[src/rtl/branch_predictor.sv]
// Dynamic branch predictor: a tagged BTB paired with a table of 2-bit saturating counters.
// The IF stage looks up pred_pc combinationally and gets a taken/target prediction with no
// latency. The MEM stage trains the tables through the upd_* port, and the block counts
// resolved branches and mispredictions.
//
// Optional feature: define BP_GSHARE_EN to add a GHR_W-bit global history register. The
// history is XORed into the counter-table index, while the BTB stays indexed by PC bits only.
module branch_predictor #(
    parameter int unsigned XLEN    = 64,
    parameter int unsigned ENTRIES = 16,
    parameter int unsigned TAG_W   = 8,
    parameter int unsigned GHR_W   = 4,
    parameter int unsigned CNT_W   = 32
) (
    input  logic             clk,
    input  logic             rst,
    // IF-stage lookup
    input  logic [XLEN-1:0]  pred_pc,
    output logic             pred_taken,
    output logic [XLEN-1:0]  pred_target,
    // MEM-stage training
    input  logic             upd_valid,
    input  logic [XLEN-1:0]  upd_pc,
    input  logic             upd_taken,
    input  logic [XLEN-1:0]  upd_target,
    input  logic             upd_pred_taken,
    // Performance counters
    output logic [CNT_W-1:0] branch_cnt,
    output logic [CNT_W-1:0] mispred_cnt
);

    localparam int unsigned IDX_W = $clog2(ENTRIES);
    localparam int unsigned TAG_LO = IDX_W + 2;
    localparam int unsigned TAG_HI = IDX_W + TAG_W + 1;

    localparam logic [1:0] CtrWeakNotTaken = 2'b01;
    localparam logic [1:0] CtrWeakTaken    = 2'b10;
    localparam logic [1:0] CtrStrongTaken  = 2'b11;
    localparam logic [1:0] CtrStrongNot    = 2'b00;

    // Table state
    logic [ENTRIES-1:0] valid_q, valid_d;
    logic [TAG_W-1:0]   tag_q    [ENTRIES];
    logic [TAG_W-1:0]   tag_d    [ENTRIES];
    logic [XLEN-1:0]    target_q [ENTRIES];
    logic [XLEN-1:0]    target_d [ENTRIES];
    logic [1:0]         ctr_q    [ENTRIES];
    logic [1:0]         ctr_d    [ENTRIES];

    // Performance counters
    logic [CNT_W-1:0] branch_cnt_q, branch_cnt_d;
    logic [CNT_W-1:0] mispred_cnt_q, mispred_cnt_d;

    // History folded into the counter index; all zeros when gshare is not built in.
    logic [GHR_W-1:0] hist;

`ifdef BP_GSHARE_EN
    logic [GHR_W-1:0] ghr_q, ghr_d;

    // Global history register: shifts in each resolved outcome, newest in bit 0.
    always_ff @(posedge clk or negedge rst) begin
        if (!rst) begin
            ghr_q <= '0;
        end else begin
            ghr_q <= ghr_d;
        end
    end

    // Next history value; truncating the concatenation drops the oldest outcome.
    always_comb begin
        ghr_d = ghr_q;
        if (upd_valid) begin
            ghr_d = GHR_W'({ghr_q, upd_taken});
        end
    end

    assign hist = ghr_q;
`else
    assign hist = '0;
`endif

    // Lookup-side index/tag decode
    logic [IDX_W-1:0] p_idx;
    logic [IDX_W-1:0] p_cidx;
    logic [TAG_W-1:0] p_tag;
    logic             p_hit;

    // Update-side index/tag decode
    logic [IDX_W-1:0] u_idx;
    logic [IDX_W-1:0] u_cidx;
    logic [TAG_W-1:0] u_tag;
    logic             u_hit;

    // Only the index/tag slice of upd_pc is meaningful to the tables.
    logic unused_upd_pc;
    assign unused_upd_pc = ^upd_pc;

    assign p_idx  = pred_pc[IDX_W+1:2];
    assign p_tag  = pred_pc[TAG_HI:TAG_LO];
    assign p_cidx = p_idx ^ IDX_W'(hist);
    assign u_idx  = upd_pc[IDX_W+1:2];
    assign u_tag  = upd_pc[TAG_HI:TAG_LO];
    // Training uses the history as it stood before this update shifts it.
    assign u_cidx = u_idx ^ IDX_W'(hist);

    // Hit detection for both ports, from registered state only (no update bypass).
    always_comb begin
        p_hit = valid_q[p_idx] && (tag_q[p_idx] == p_tag);
        u_hit = valid_q[u_idx] && (tag_q[u_idx] == u_tag);
    end

    // Prediction outputs: BTB target on a taken prediction, otherwise sequential fetch.
    always_comb begin
        pred_taken  = p_hit && ctr_q[p_cidx][1];
        pred_target = pred_pc + XLEN'(4);
        if (pred_taken) begin
            pred_target = target_q[p_idx];
        end
    end

    // Table training: saturating counter update on a hit, allocate on a taken miss.
    always_comb begin
        valid_d  = valid_q;
        tag_d    = tag_q;
        target_d = target_q;
        ctr_d    = ctr_q;
        if (upd_valid) begin
            if (u_hit) begin
                if (upd_taken) begin
                    target_d[u_idx] = upd_target;
                    if (ctr_q[u_cidx] != CtrStrongTaken) begin
                        ctr_d[u_cidx] = ctr_q[u_cidx] + 2'd1;
                    end
                end else if (ctr_q[u_cidx] != CtrStrongNot) begin
                    ctr_d[u_cidx] = ctr_q[u_cidx] - 2'd1;
                end
            end else if (upd_taken) begin
                // Overwrites whatever aliased entry lived here before.
                valid_d[u_idx]  = 1'b1;
                tag_d[u_idx]    = u_tag;
                target_d[u_idx] = upd_target;
                ctr_d[u_cidx]   = CtrWeakTaken;
            end
        end
    end

    // Table state registers.
    always_ff @(posedge clk or negedge rst) begin
        if (!rst) begin
            valid_q <= '0;
            for (int i = 0; i < int'(ENTRIES); i++) begin
                tag_q[i]    <= '0;
                target_q[i] <= '0;
                ctr_q[i]    <= CtrWeakNotTaken;
            end
        end else begin
            valid_q <= valid_d;
            for (int i = 0; i < int'(ENTRIES); i++) begin
                tag_q[i]    <= tag_d[i];
                target_q[i] <= target_d[i];
                ctr_q[i]    <= ctr_d[i];
            end
        end
    end

    // Performance counter next state; both stick at all-ones instead of wrapping.
    always_comb begin
        branch_cnt_d  = branch_cnt_q;
        mispred_cnt_d = mispred_cnt_q;
        if (upd_valid) begin
            if (branch_cnt_q != '1) begin
                branch_cnt_d = branch_cnt_q + CNT_W'(1);
            end
            if ((upd_taken != upd_pred_taken) && (mispred_cnt_q != '1)) begin
                mispred_cnt_d = mispred_cnt_q + CNT_W'(1);
            end
        end
    end

    // Performance counter registers.
    always_ff @(posedge clk or negedge rst) begin
        if (!rst) begin
            branch_cnt_q  <= '0;
            mispred_cnt_q <= '0;
        end else begin
            branch_cnt_q  <= branch_cnt_d;
            mispred_cnt_q <= mispred_cnt_d;
        end
    end

    assign branch_cnt  = branch_cnt_q;
    assign mispred_cnt = mispred_cnt_q;

endmodule

[config.mk]
export PLATFORM = ihp-sg13g2
export DESIGN_NAME = branch_predictor
export DESIGN_NICKNAME = d
export VERILOG_FILES = /design/src/rtl/branch_predictor.sv
export SDC_FILE = /design/constraint.sdc
export NUM_CORES = 2
export LEC_CHECK = 0
export ABC_AREA = 1
export ABC_CLOCK_PERIOD_IN_PS = 3500
export BUFFER_PORTS_ARGS = -buffer_cell sg13g2_buf_2
export CORE_ASPECT_RATIO = 0.6
export CORE_MARGIN = 20
export CORE_UTILIZATION = 54
export CTS_CLUSTER_DIAMETER = 80
export DETAILED_ROUTE_END_ITERATION = 6
export HOLD_SLACK_MARGIN = 0.02
export PLACE_DENSITY = 0.78
export REMOVE_ABC_BUFFERS = 1
export SKIP_LAST_GASP = 1
export SLEW_MARGIN = 40
export SYNTH_ARGS = -nofsm -noshare
export SYNTH_HDL_FRONTEND = slang
export SYNTH_SLANG_ARGS = --single-unit
[constraint.sdc]
create_clock -name clk -period 3.5 [get_ports clk]
set_input_delay 0.7 -clock clk [delete_from_list [all_inputs] [get_ports clk]]
set_output_delay 0.7 -clock clk [all_outputs]
set_load 0.03 [all_outputs]
[ihp-sg13g2_excerpts/config.mk]
# From ihp-sg13g2/config.mk (excerpt)
# A value set with ?= is a default, which the design's own settings replace.
export DONT_USE_CELLS += \
sg13g2_lgcp_1 \
sg13g2_sighold \
sg13g2_slgcp_1 \
sg13g2_dfrbp_2
export CORE_MARGIN ?= 17.5
export PLACE_DENSITY ?= 0.65
export MIN_ROUTING_LAYER    ?= Metal2
export MAX_ROUTING_LAYER    ?= Metal5
[ihp-sg13g2_excerpts/tech.lef]
# From ihp-sg13g2/lef/sg13g2_tech.lef (excerpt)
LAYER Metal2
  TYPE ROUTING ;
  DIRECTION VERTICAL ;
  PITCH 0.48 ;
  WIDTH 0.20 ;
END Metal2
LAYER Metal3
  TYPE ROUTING ;
  DIRECTION HORIZONTAL ;
  PITCH 0.42 ;
  WIDTH 0.20 ;
END Metal3
LAYER Metal4
  TYPE ROUTING ;
  DIRECTION VERTICAL ;
  PITCH 0.48 ;
  WIDTH 0.20 ;
END Metal4
LAYER Metal5
  TYPE ROUTING ;
  DIRECTION HORIZONTAL ;
  PITCH 0.42 ;
  WIDTH 0.20 ;
END Metal5
# From ihp-sg13g2/lef/sg13g2_stdcell.lef (excerpt)
SITE CoreSite
  CLASS CORE ;
  SIZE 0.48 BY 3.78 ;
END CoreSite
[ihp-sg13g2_excerpts/setRC.tcl]
# From ihp-sg13g2/setRC.tcl (excerpt)
# Resistance in kohm and capacitance in pF, per um of wire. Final timing uses extracted values instead.
set_layer_rc -layer Metal2 -resistance 2.53519E-03 -capacitance 1.69121E-04
set_layer_rc -layer Metal3 -resistance 1.54329E-03 -capacitance 1.82832E-04
set_layer_rc -layer Metal4 -resistance 6.31424E-04 -capacitance 1.66454E-04
set_layer_rc -layer Metal5 -resistance 6.84051E-04 -capacitance 8.57431E-05
set_wire_rc -signal -resistance 2.07259E-03 -capacitance 1.73072E-04
set_wire_rc -clock -resistance 2.48603E-03 -capacitance 1.44812E-04
[ihp-sg13g2_excerpts/cells.lib]
/* Parts of the Liberty data used for synthesis and timing (excerpt, values as in the source). It
   holds, for a selection of cell families, the type with the most instances after synthesis. It
   also covers part of the worst setup path after synthesis. Delay tables are given for some arcs of
   that path, cut to the rows and columns near its slews and loads. Everything else is left out. */
/* ihp-sg13g2/lib/sg13g2_stdcell_typ_1p20V_25C.lib */
library (sg13g2_stdcell_typ_1p20V_25C) {
  delay_model : table_lookup;
  capacitive_load_unit (1,pf);
  leakage_power_unit : "1pW";
  time_unit : "1ns";
  voltage_unit : "1V";
  nom_temperature : 25;
  nom_voltage : 1.2;
  operating_conditions (sg13g2_stdcell_typ_1p20V_25C) {
    process : 1;
    temperature : 25;
    voltage : 1.2;
  }
  lu_table_template (TIMING_DELAY_7x7ds1) {
    variable_1 : input_net_transition;
    variable_2 : total_output_net_capacitance;
  }
  cell (sg13g2_a21oi_1) {
    area : 9.072;
    cell_leakage_power : 114.477;
    pin (Y) {
      direction : "output";
      function : "!((A1*A2)+B1)";
    }
    pin (A1) {
      direction : "input";
      capacitance : 0.00301392;
      rise_capacitance : 0.00298592;
      fall_capacitance : 0.00304192;
    }
    pin (A2) {
      direction : "input";
      capacitance : 0.00304949;
      rise_capacitance : 0.00309582;
      fall_capacitance : 0.00300316;
    }
    pin (B1) {
      direction : "input";
      capacitance : 0.00287829;
      rise_capacitance : 0.0029488;
      fall_capacitance : 0.00280779;
    }
  }
  cell (sg13g2_buf_4) {
    area : 14.5152;
    pin (X) {
      direction : "output";
      function : "A";
      timing () {
        related_pin : "A";
        timing_sense : positive_unate;
        timing_type : combinational;
        cell_fall (TIMING_DELAY_7x7ds1) {
          index_1 ("0.0186, 0.0966, 0.174");
          index_2 ("0.001, 0.0936, 0.156");
          values ( \
            "0.0624446, 0.126646, 0.162059", \
            "0.0998451, 0.165055, 0.200625", \
            "0.124525, 0.191821, 0.227359" \
          );
        }
      }
    }
    pin (A) {
      direction : "input";
      capacitance : 0.00370215;
      rise_capacitance : 0.0038592;
      fall_capacitance : 0.00354511;
    }
  }
  cell (sg13g2_dfrbpq_1) {
    area : 48.9888;
    cell_leakage_power : 510.516;
    pin (Q) {
      direction : "output";
      function : "IQ";
    }
    pin (CLK) {
      direction : "input";
      capacitance : 0.00276968;
      rise_capacitance : 0.00296935;
      fall_capacitance : 0.00253673;
    }
    pin (D) {
      direction : "input";
      capacitance : 0.00141962;
      rise_capacitance : 0.00140953;
      fall_capacitance : 0.00142972;
    }
    pin (RESET_B) {
      direction : "input";
      capacitance : 0.00508666;
      rise_capacitance : 0.00509659;
      fall_capacitance : 0.00507838;
    }
    ff (IQ,IQN) {
      clear : "RESET_B'";
      clocked_on : "CLK";
      next_state : "D";
    }
  }
  cell (sg13g2_nand2_1) {
    area : 7.2576;
    cell_leakage_power : 81.2456;
    pin (Y) {
      direction : "output";
      function : "!(A*B)";
    }
    pin (A) {
      direction : "input";
      capacitance : 0.00288593;
      rise_capacitance : 0.00292764;
      fall_capacitance : 0.00284422;
    }
    pin (B) {
      direction : "input";
      capacitance : 0.00297812;
      rise_capacitance : 0.00309603;
      fall_capacitance : 0.0028602;
    }
  }
  cell (sg13g2_nand3_1) {
    area : 9.072;
    pin (Y) {
      direction : "output";
      function : "!(A*B*C)";
      timing () {
        related_pin : "A";
        timing_sense : negative_unate;
        timing_type : combinational;
        cell_fall (TIMING_DELAY_7x7ds1) {
          index_1 ("0.0186, 0.0966, 0.174");
          index_2 ("0.001, 0.0234, 0.039");
          values ( \
            "0.0439296, 0.180243, 0.273306", \
            "0.0694206, 0.217081, 0.310674", \
            "0.0856332, 0.252329, 0.347774" \
          );
        }
      }
    }
    pin (A) {
      direction : "input";
      capacitance : 0.00287977;
      rise_capacitance : 0.00291574;
      fall_capacitance : 0.0028438;
    }
    pin (B) {
      direction : "input";
      capacitance : 0.00300949;
      rise_capacitance : 0.00311491;
      fall_capacitance : 0.00290407;
    }
    pin (C) {
      direction : "input";
      capacitance : 0.00297917;
      rise_capacitance : 0.00310025;
      fall_capacitance : 0.00285809;
    }
  }
  cell (sg13g2_nor2_2) {
    area : 10.8864;
    pin (Y) {
      direction : "output";
      function : "!(A+B)";
      timing () {
        related_pin : "A";
        timing_sense : negative_unate;
        timing_type : combinational;
        cell_rise (TIMING_DELAY_7x7ds1) {
          index_1 ("0.0186, 0.0966");
          index_2 ("0.001, 0.0234, 0.039");
          values ( \
            "0.0393946, 0.106203, 0.15156", \
            "0.0627281, 0.136898, 0.183051" \
          );
        }
      }
    }
    pin (A) {
      direction : "input";
      capacitance : 0.00580332;
      rise_capacitance : 0.0057576;
      fall_capacitance : 0.00584904;
    }
    pin (B) {
      direction : "input";
      capacitance : 0.00560432;
      rise_capacitance : 0.00575112;
      fall_capacitance : 0.00545751;
    }
  }
  cell (sg13g2_nor3_1) {
    area : 9.072;
    pin (Y) {
      direction : "output";
      function : "!(A+B+C)";
      timing () {
        related_pin : "C";
        timing_sense : negative_unate;
        timing_type : combinational;
        cell_rise (TIMING_DELAY_7x7ds1) {
          index_1 ("0.0186, 0.0966");
          index_2 ("0.001, 0.0234");
          values ( \
            "0.05497, 0.255903", \
            "0.079928, 0.28532" \
          );
        }
      }
    }
    pin (A) {
      direction : "input";
      capacitance : 0.00301098;
      rise_capacitance : 0.00297013;
      fall_capacitance : 0.00305182;
    }
    pin (B) {
      direction : "input";
      capacitance : 0.00302226;
      rise_capacitance : 0.00301265;
      fall_capacitance : 0.00303188;
    }
    pin (C) {
      direction : "input";
      capacitance : 0.00289876;
      rise_capacitance : 0.00297618;
      fall_capacitance : 0.00282134;
    }
  }
  cell (sg13g2_o21ai_1) {
    area : 9.072;
    cell_leakage_power : 126.64;
    pin (Y) {
      direction : "output";
      function : "!((A1+A2)*B1)";
      timing () {
        related_pin : "A2";
        timing_sense : negative_unate;
        timing_type : combinational;
        cell_rise (TIMING_DELAY_7x7ds1) {
          index_1 ("0.0186, 0.0966");
          index_2 ("0.0234, 0.039");
          values ( \
            "0.216364, 0.323736", \
            "0.251992, 0.359716" \
          );
        }
      }
    }
    pin (A1) {
      direction : "input";
      capacitance : 0.00337155;
      rise_capacitance : 0.00346418;
      fall_capacitance : 0.00327892;
    }
    pin (A2) {
      direction : "input";
      capacitance : 0.0033406;
      rise_capacitance : 0.00352754;
      fall_capacitance : 0.00315366;
    }
    pin (B1) {
      direction : "input";
      capacitance : 0.00320963;
      rise_capacitance : 0.00329962;
      fall_capacitance : 0.00311964;
    }
  }
  cell (sg13g2_xnor2_1) {
    area : 14.5152;
    pin (Y) {
      direction : "output";
      function : "!(A^B)";
      timing () {
        related_pin : "B";
        timing_sense : non_unate;
        timing_type : combinational;
        cell_fall (TIMING_DELAY_7x7ds1) {
          index_1 ("0.0966, 0.174, 0.3294");
          index_2 ("0.001, 0.0234");
          values ( \
            "0.0675306, 0.173567", \
            "0.0833229, 0.204682", \
            "0.103702, 0.256029" \
          );
        }
      }
    }
    pin (A) {
      direction : "input";
      capacitance : 0.00562179;
      rise_capacitance : 0.00565498;
      fall_capacitance : 0.0055886;
    }
    pin (B) {
      direction : "input";
      capacitance : 0.00508831;
      rise_capacitance : 0.00510961;
      fall_capacitance : 0.00506701;
    }
  }
}
======== The excerpt's cells in the synthesized netlist ========
cells by type
  library cell      count  area (um^2)
  dfrbpq_1          1,264  61,921.8
  nand2_1           1,166  8,462.4
  o21ai_1           941    8,536.8
  a21oi_1           644    5,842.4
  nand3_1           259    2,349.6
  xnor2_1           73     1,059.6
  nor3_1            72     653.2
  nor2_2            8      87.1
  buf_4             6      87.1
  other types (23)  2,124  18,657.6
  all cells         6,557  107,657.6

======== Cell delays on the worst setup path before layout ========
No wires, ideal clock.
start of the path
  kind .................................... input port to output port
  input arrival ........................... 0.7000 ns
arc by arc
  library cell  timing arc  transitions   input slew (ns)  fanout  load capacitance (pF)  cell delay (ns)  output arrival (ns)
  buf_8         A to X      rise to rise  0.0000           9       0.0283                 0.0575           0.7575
  nand2_2       B to Y      rise to fall  0.0267           1       0.0084                 0.0524           0.8099
  buf_8         A to X      fall to fall  0.0375           9       0.0283                 0.0817           0.8916
  nor2_2        A to Y      fall to rise  0.0268           4       0.0118                 0.0743           0.9659
  nand4_1       A to Y      rise to fall  0.0678           1       0.0036                 0.0945           1.0604
  buf_4         A to X      fall to fall  0.0840           4       0.0167                 0.1048           1.1652
  nor3_2        C to Y      fall to rise  0.0299           5       0.0141                 0.1092           1.2744
  nand4_1       A to Y      rise to fall  0.1242           1       0.0036                 0.1116           1.3860
  buf_4         A to X      fall to fall  0.0925           4       0.0167                 0.1089           1.4949
  nor3_2        C to Y      fall to rise  0.0302           5       0.0167                 0.1213           1.6161
  nand4_1       A to Y      rise to fall  0.1402           1       0.0026                 0.1074           1.7235
  buf_2         A to X      fall to fall  0.0857           5       0.0168                 0.1139           1.8374
  nor3_1        C to Y      fall to rise  0.0404           1       0.0029                 0.0792           1.9166
  nand3_1       A to Y      rise to fall  0.0887           1       0.0026                 0.0771           1.9937
  buf_2         A to X      fall to fall  0.0586           3       0.0111                 0.0934           2.0871
  nor3_2        C to Y      fall to rise  0.0316           4       0.0140                 0.1091           2.1962
  nand3_1       A to Y      rise to fall  0.1242           1       0.0026                 0.0861           2.2822
  buf_2         A to X      fall to fall  0.0646           3       0.0133                 0.0992           2.3815
  nor3_2        C to Y      fall to rise  0.0349           4       0.0166                 0.1223           2.5038
  xnor2_1       B to Y      rise to fall  0.1507           1       0.0032                 0.0898           2.5935
  o21ai_1       A2 to Y     fall to rise  0.0451           1       0.0300                 0.2740           2.8675
end of the path
  arrival time ............................ 2.8675 ns
  required time ........................... 2.8000 ns
  setup slack ............................. -0.0675 ns

==> flow_metrics.env <==
export IMPL_status="complete, but fails checks"
export IMPL_violations="fanout limit, setup timing"
export IMPL_final_setup_viol_count=39
export IMPL_critPathLaunchType="input port"
export IMPL_synth_area_um2=108000
export IMPL_p_leak_nw=5250
export IMPL_syn_area_per_cell_um2=16.4
export IMPL_finalWeightedCongestion=0.529
export IMPL_routed_wirelength_um=280000
export IMPL_viasPerCell=7.16
export IMPL_start_util_pct=54.9
export IMPL_worst_slack_ns=-0.454
export IMPL_hp_start="target_q[541]"
export IMPL_grt_ovfl_total=0
export IMPL_worstReg2RegStart="mispred_cnt[0]"
export IMPL_finalHoldViolCount=0
export IMPL_timing_fmax_mhz=253
export IMPL_area_growth_pct=18.3
export IMPL_initialDrtViolationCount=4354
export IMPL_layout_min_cycle_time_ns=3.95
export IMPL_n_antenna_cell=0
export IMPL_cap_violations=0
export IMPL_fp_row_count=90
export IMPL_rsz0062_at_grt="true"
export IMPL_worst_path_max_fanout=3
export IMPL_ys_flop_type="dfrbpq_1"
export IMPL_fin_crit_sh_pct=113
export IMPL_cts_max_level=5
export IMPL_antenna_found_initial=1
export IMPL_grt_pass1_vias=55000
export IMPL_ant_nets=0
export IMPL_worst_pin_slew_ns=0.493
export IMPL_core_um2=196000
export IMPL_endpoint="pred_target[49]"
export IMPL_worstReg2RegEnd="mispred_cnt[15]"
export IMPL_ys_top_cells_by_area="dfrbpq_1, o21ai_1, nand2_1"
export IMPL_place_hpwl_um=211000
export IMPL_tap_cell_count=0
export IMPL_grt_pass1_wl_um=415000
export IMPL_critPathLaunch="pred_pc[3]"
export IMPL_slew_headroom_pct=80.4
export IMPL_grt_max_degree=17
export IMPL_first_pass_iters=6
export IMPL_yosysWarnings=1
export IMPL_fill_cells=9090
export IMPL_reg2reg_slack_ns=0.32
export IMPL_reg2regPathDepth=20
export IMPL_cp_arrival_ns=3.25
export IMPL_max_vdd_ir_drop_uv=10400
export IMPL_path_clk_slew_ns=0.02
export IMPL_cts_tree="built"
export IMPL_cts_buffers=209
export IMPL_finish_utilization_pct=65.0
export IMPL_path_class="input port to output pin"
export IMPL_end_kind="output pin"
export IMPL_synth_top_area_share_pct=57.5
export IMPL_wl_per_cell_um=36.0
export IMPL_synth_top_cell_by_area="dfrbpq_1"
export IMPL_drv_fanout=1
export IMPL_insertion_delay_ns=0.43
export IMPL_root_buffer="buf_16"
export IMPL_die_h_um=386
export IMPL_synth_seq_cells=1264
export IMPL_power_density_nw_per_um2=324
export IMPL_finClkSkew_ns=0.0201
export IMPL_io_pins=326
export IMPL_clk_path_buf_depth=4
export IMPL_die_area_um2=238000
export IMPL_vias=55600
export IMPL_syn_instance_count=6557
export IMPL_ys_seq_area_share_pct=57.5
export IMPL_nets=7952
export IMPL_hold_slack_ns=0.287
export IMPL_hold_class="flip-flop to flip-flop"
export IMPL_critPathRequiredTime_ns=2.80
export IMPL_yosysUniqueCellTypes=32
export IMPL_slew_violations=0
export IMPL_final_layout_size_suffix_gt1_share_pct=11.2
export IMPL_cts_sinks=1264
export IMPL_grt_usage_pct=14.6
export IMPL_io_buffers=273
export IMPL_drc=0
export IMPL_die_w_um=616
cells in the final DEF (no fill, tap or decap), drive strengths merged:
cell | Yosys | layout
nand2 | 1181 | 1181
nor4 | 12 | 12
xor2 | 18 | 18
xnor2 | 73 | 73
nor2 | 416 | 416
a22oi | 524 | 524
a21o | 6 | 6
dfrbpq | 1264 | 1264
mux2 | 20 | 20
or2 | 1 | 1
o21ai | 941 | 941
inv | 218 | 219
and3 | 34 | 34
nand4 | 31 | 31
and2 | 19 | 19
nor2b | 23 | 23
nor3 | 87 | 87
or4 | 6 | 6
nand3b | 7 | 7
a21oi | 644 | 644
a221oi | 53 | 53
buf | 658 | 1858
nand2b | 62 | 62
nand3 | 259 | 259
logic make-up after synthesis:
logic type,share of synthesized area [%]
AOI/OAI and AO/OA,19.4
xor gates and xnor gates,1.23
buffers and inverters,5.73
DFF,57.5
muxes,0.337
and+or+nand+nor,15.8
synth_stat cells, types with 10 or more instances:
library cell,number
a21oi_1,644
a221oi_1,53
a22oi_1,524
and2_1,19
and3_1,34
buf_1,621
buf_2,24
dfrbpq_1,1264
inv_1,218
mux2_1,20
nand2_1,1166
nand2_2,15
nand2b_1,62
nand3_1,259
nand4_1,31
nor2_1,408
nor2b_1,21
nor3_1,72
nor3_2,15
nor4_1,10
o21ai_1,941
xnor2_1,73
xor2_1,18
critical path, stage by stage:
cell and delay [ns]:
buf_8 0.05, nand2_2 0.10, nor2_2 0.10, nand4_1 0.12, buf_4 0.11, nor3_2 0.13, nand4_1 0.17, buf_1 0.11
nor3_2 0.13, nand4_1 0.15, buf_4 0.13, nor3_1 0.09, nand3_1 0.16, nor3_2 0.12, nand4_1 0.16, nand2_1 0.06
nand3_1 0.25, o21ai_1 0.23, buf_2 0.19
power by group:
part	switching [mW]	internal, mW
Sequential	1.13	23.1
Clock	4.50	8.79
Combinational	2.26	1.49
Total	7.89	33.4
state kept, by name, summed over array words and instances (netlist names):
register / count
branch_cnt: 32
ctr_q: 32
mispred_cnt: 32
tag_q: 128
target_q: 1024
valid_q: 16
what timing repair did:
action	in CTS	in global routing
hold buffers	0	0
endpoints found under the setup margin	63	65
cloned	0	0
pin swaps	24	60
setup buffers	70	52
gates resized for setup	65	98
hold endpoints to repair	0	0
stage by stage:
| stage | setup TNS [ns] | instances | setup slack [ns] | power, mW | cell area (µm²) |
|---|---|---|---|---|---|
| floorplan | -1458.66 | 5899 | -6.51 | 26.2 | 103000 |
| global placement | -7.20 | 7484 | -0.347 | 27.6 | 116000 |
| detailed placement | -10.12 | 7485 | -0.368 | 27.9 | 116000 |
| CTS | -3.28 | 7762 | -0.219 | 41.0 | 127000 |
| global route | -17.90 | 7758 | -0.667 | 42.2 | 127000 |
| finish | -10.64 | 7758 | -0.454 | 41.3 | 127000 |
per-layer routing:
layer   wire length (µm)  up-vias  global-route usage [%]  part of all wire, %
Metal1                 -    26100                       -                    -
Metal2            125000    26600                    32.8                   45
Metal3            133000     2849                    25.2                   47
Metal4             19900      117                    1.02                  7.1
Metal5              1470        -                   0.200                 0.52
final cells by class:
type	instances	area (µm²)	area share (%)
clock buffers	213	9600	7.53
clock inverters	1	5.44	0.00427
inverters	218	1220	0.958
multi-input cells	4417	39800	31.3
flip-flops and latches	1264	61900	48.6
repair buffers	1645	14800	11.6
worst min-delay path by stage:
stage / endpoint / slack (ns) / cells past startpoint
finish: target_q[541] / 0.29 / 2
global route: target_q[215] / 0.30 / 2
CTS: target_q[544] / 0.29 / 2
detailed placement: target_q[297] / 0.28 / 2
global placement: mispred_cnt[10] / 0.28 / 1
floorplan: target_q[516] / 0.27 / 2
(Power assumes the default switching activity.)
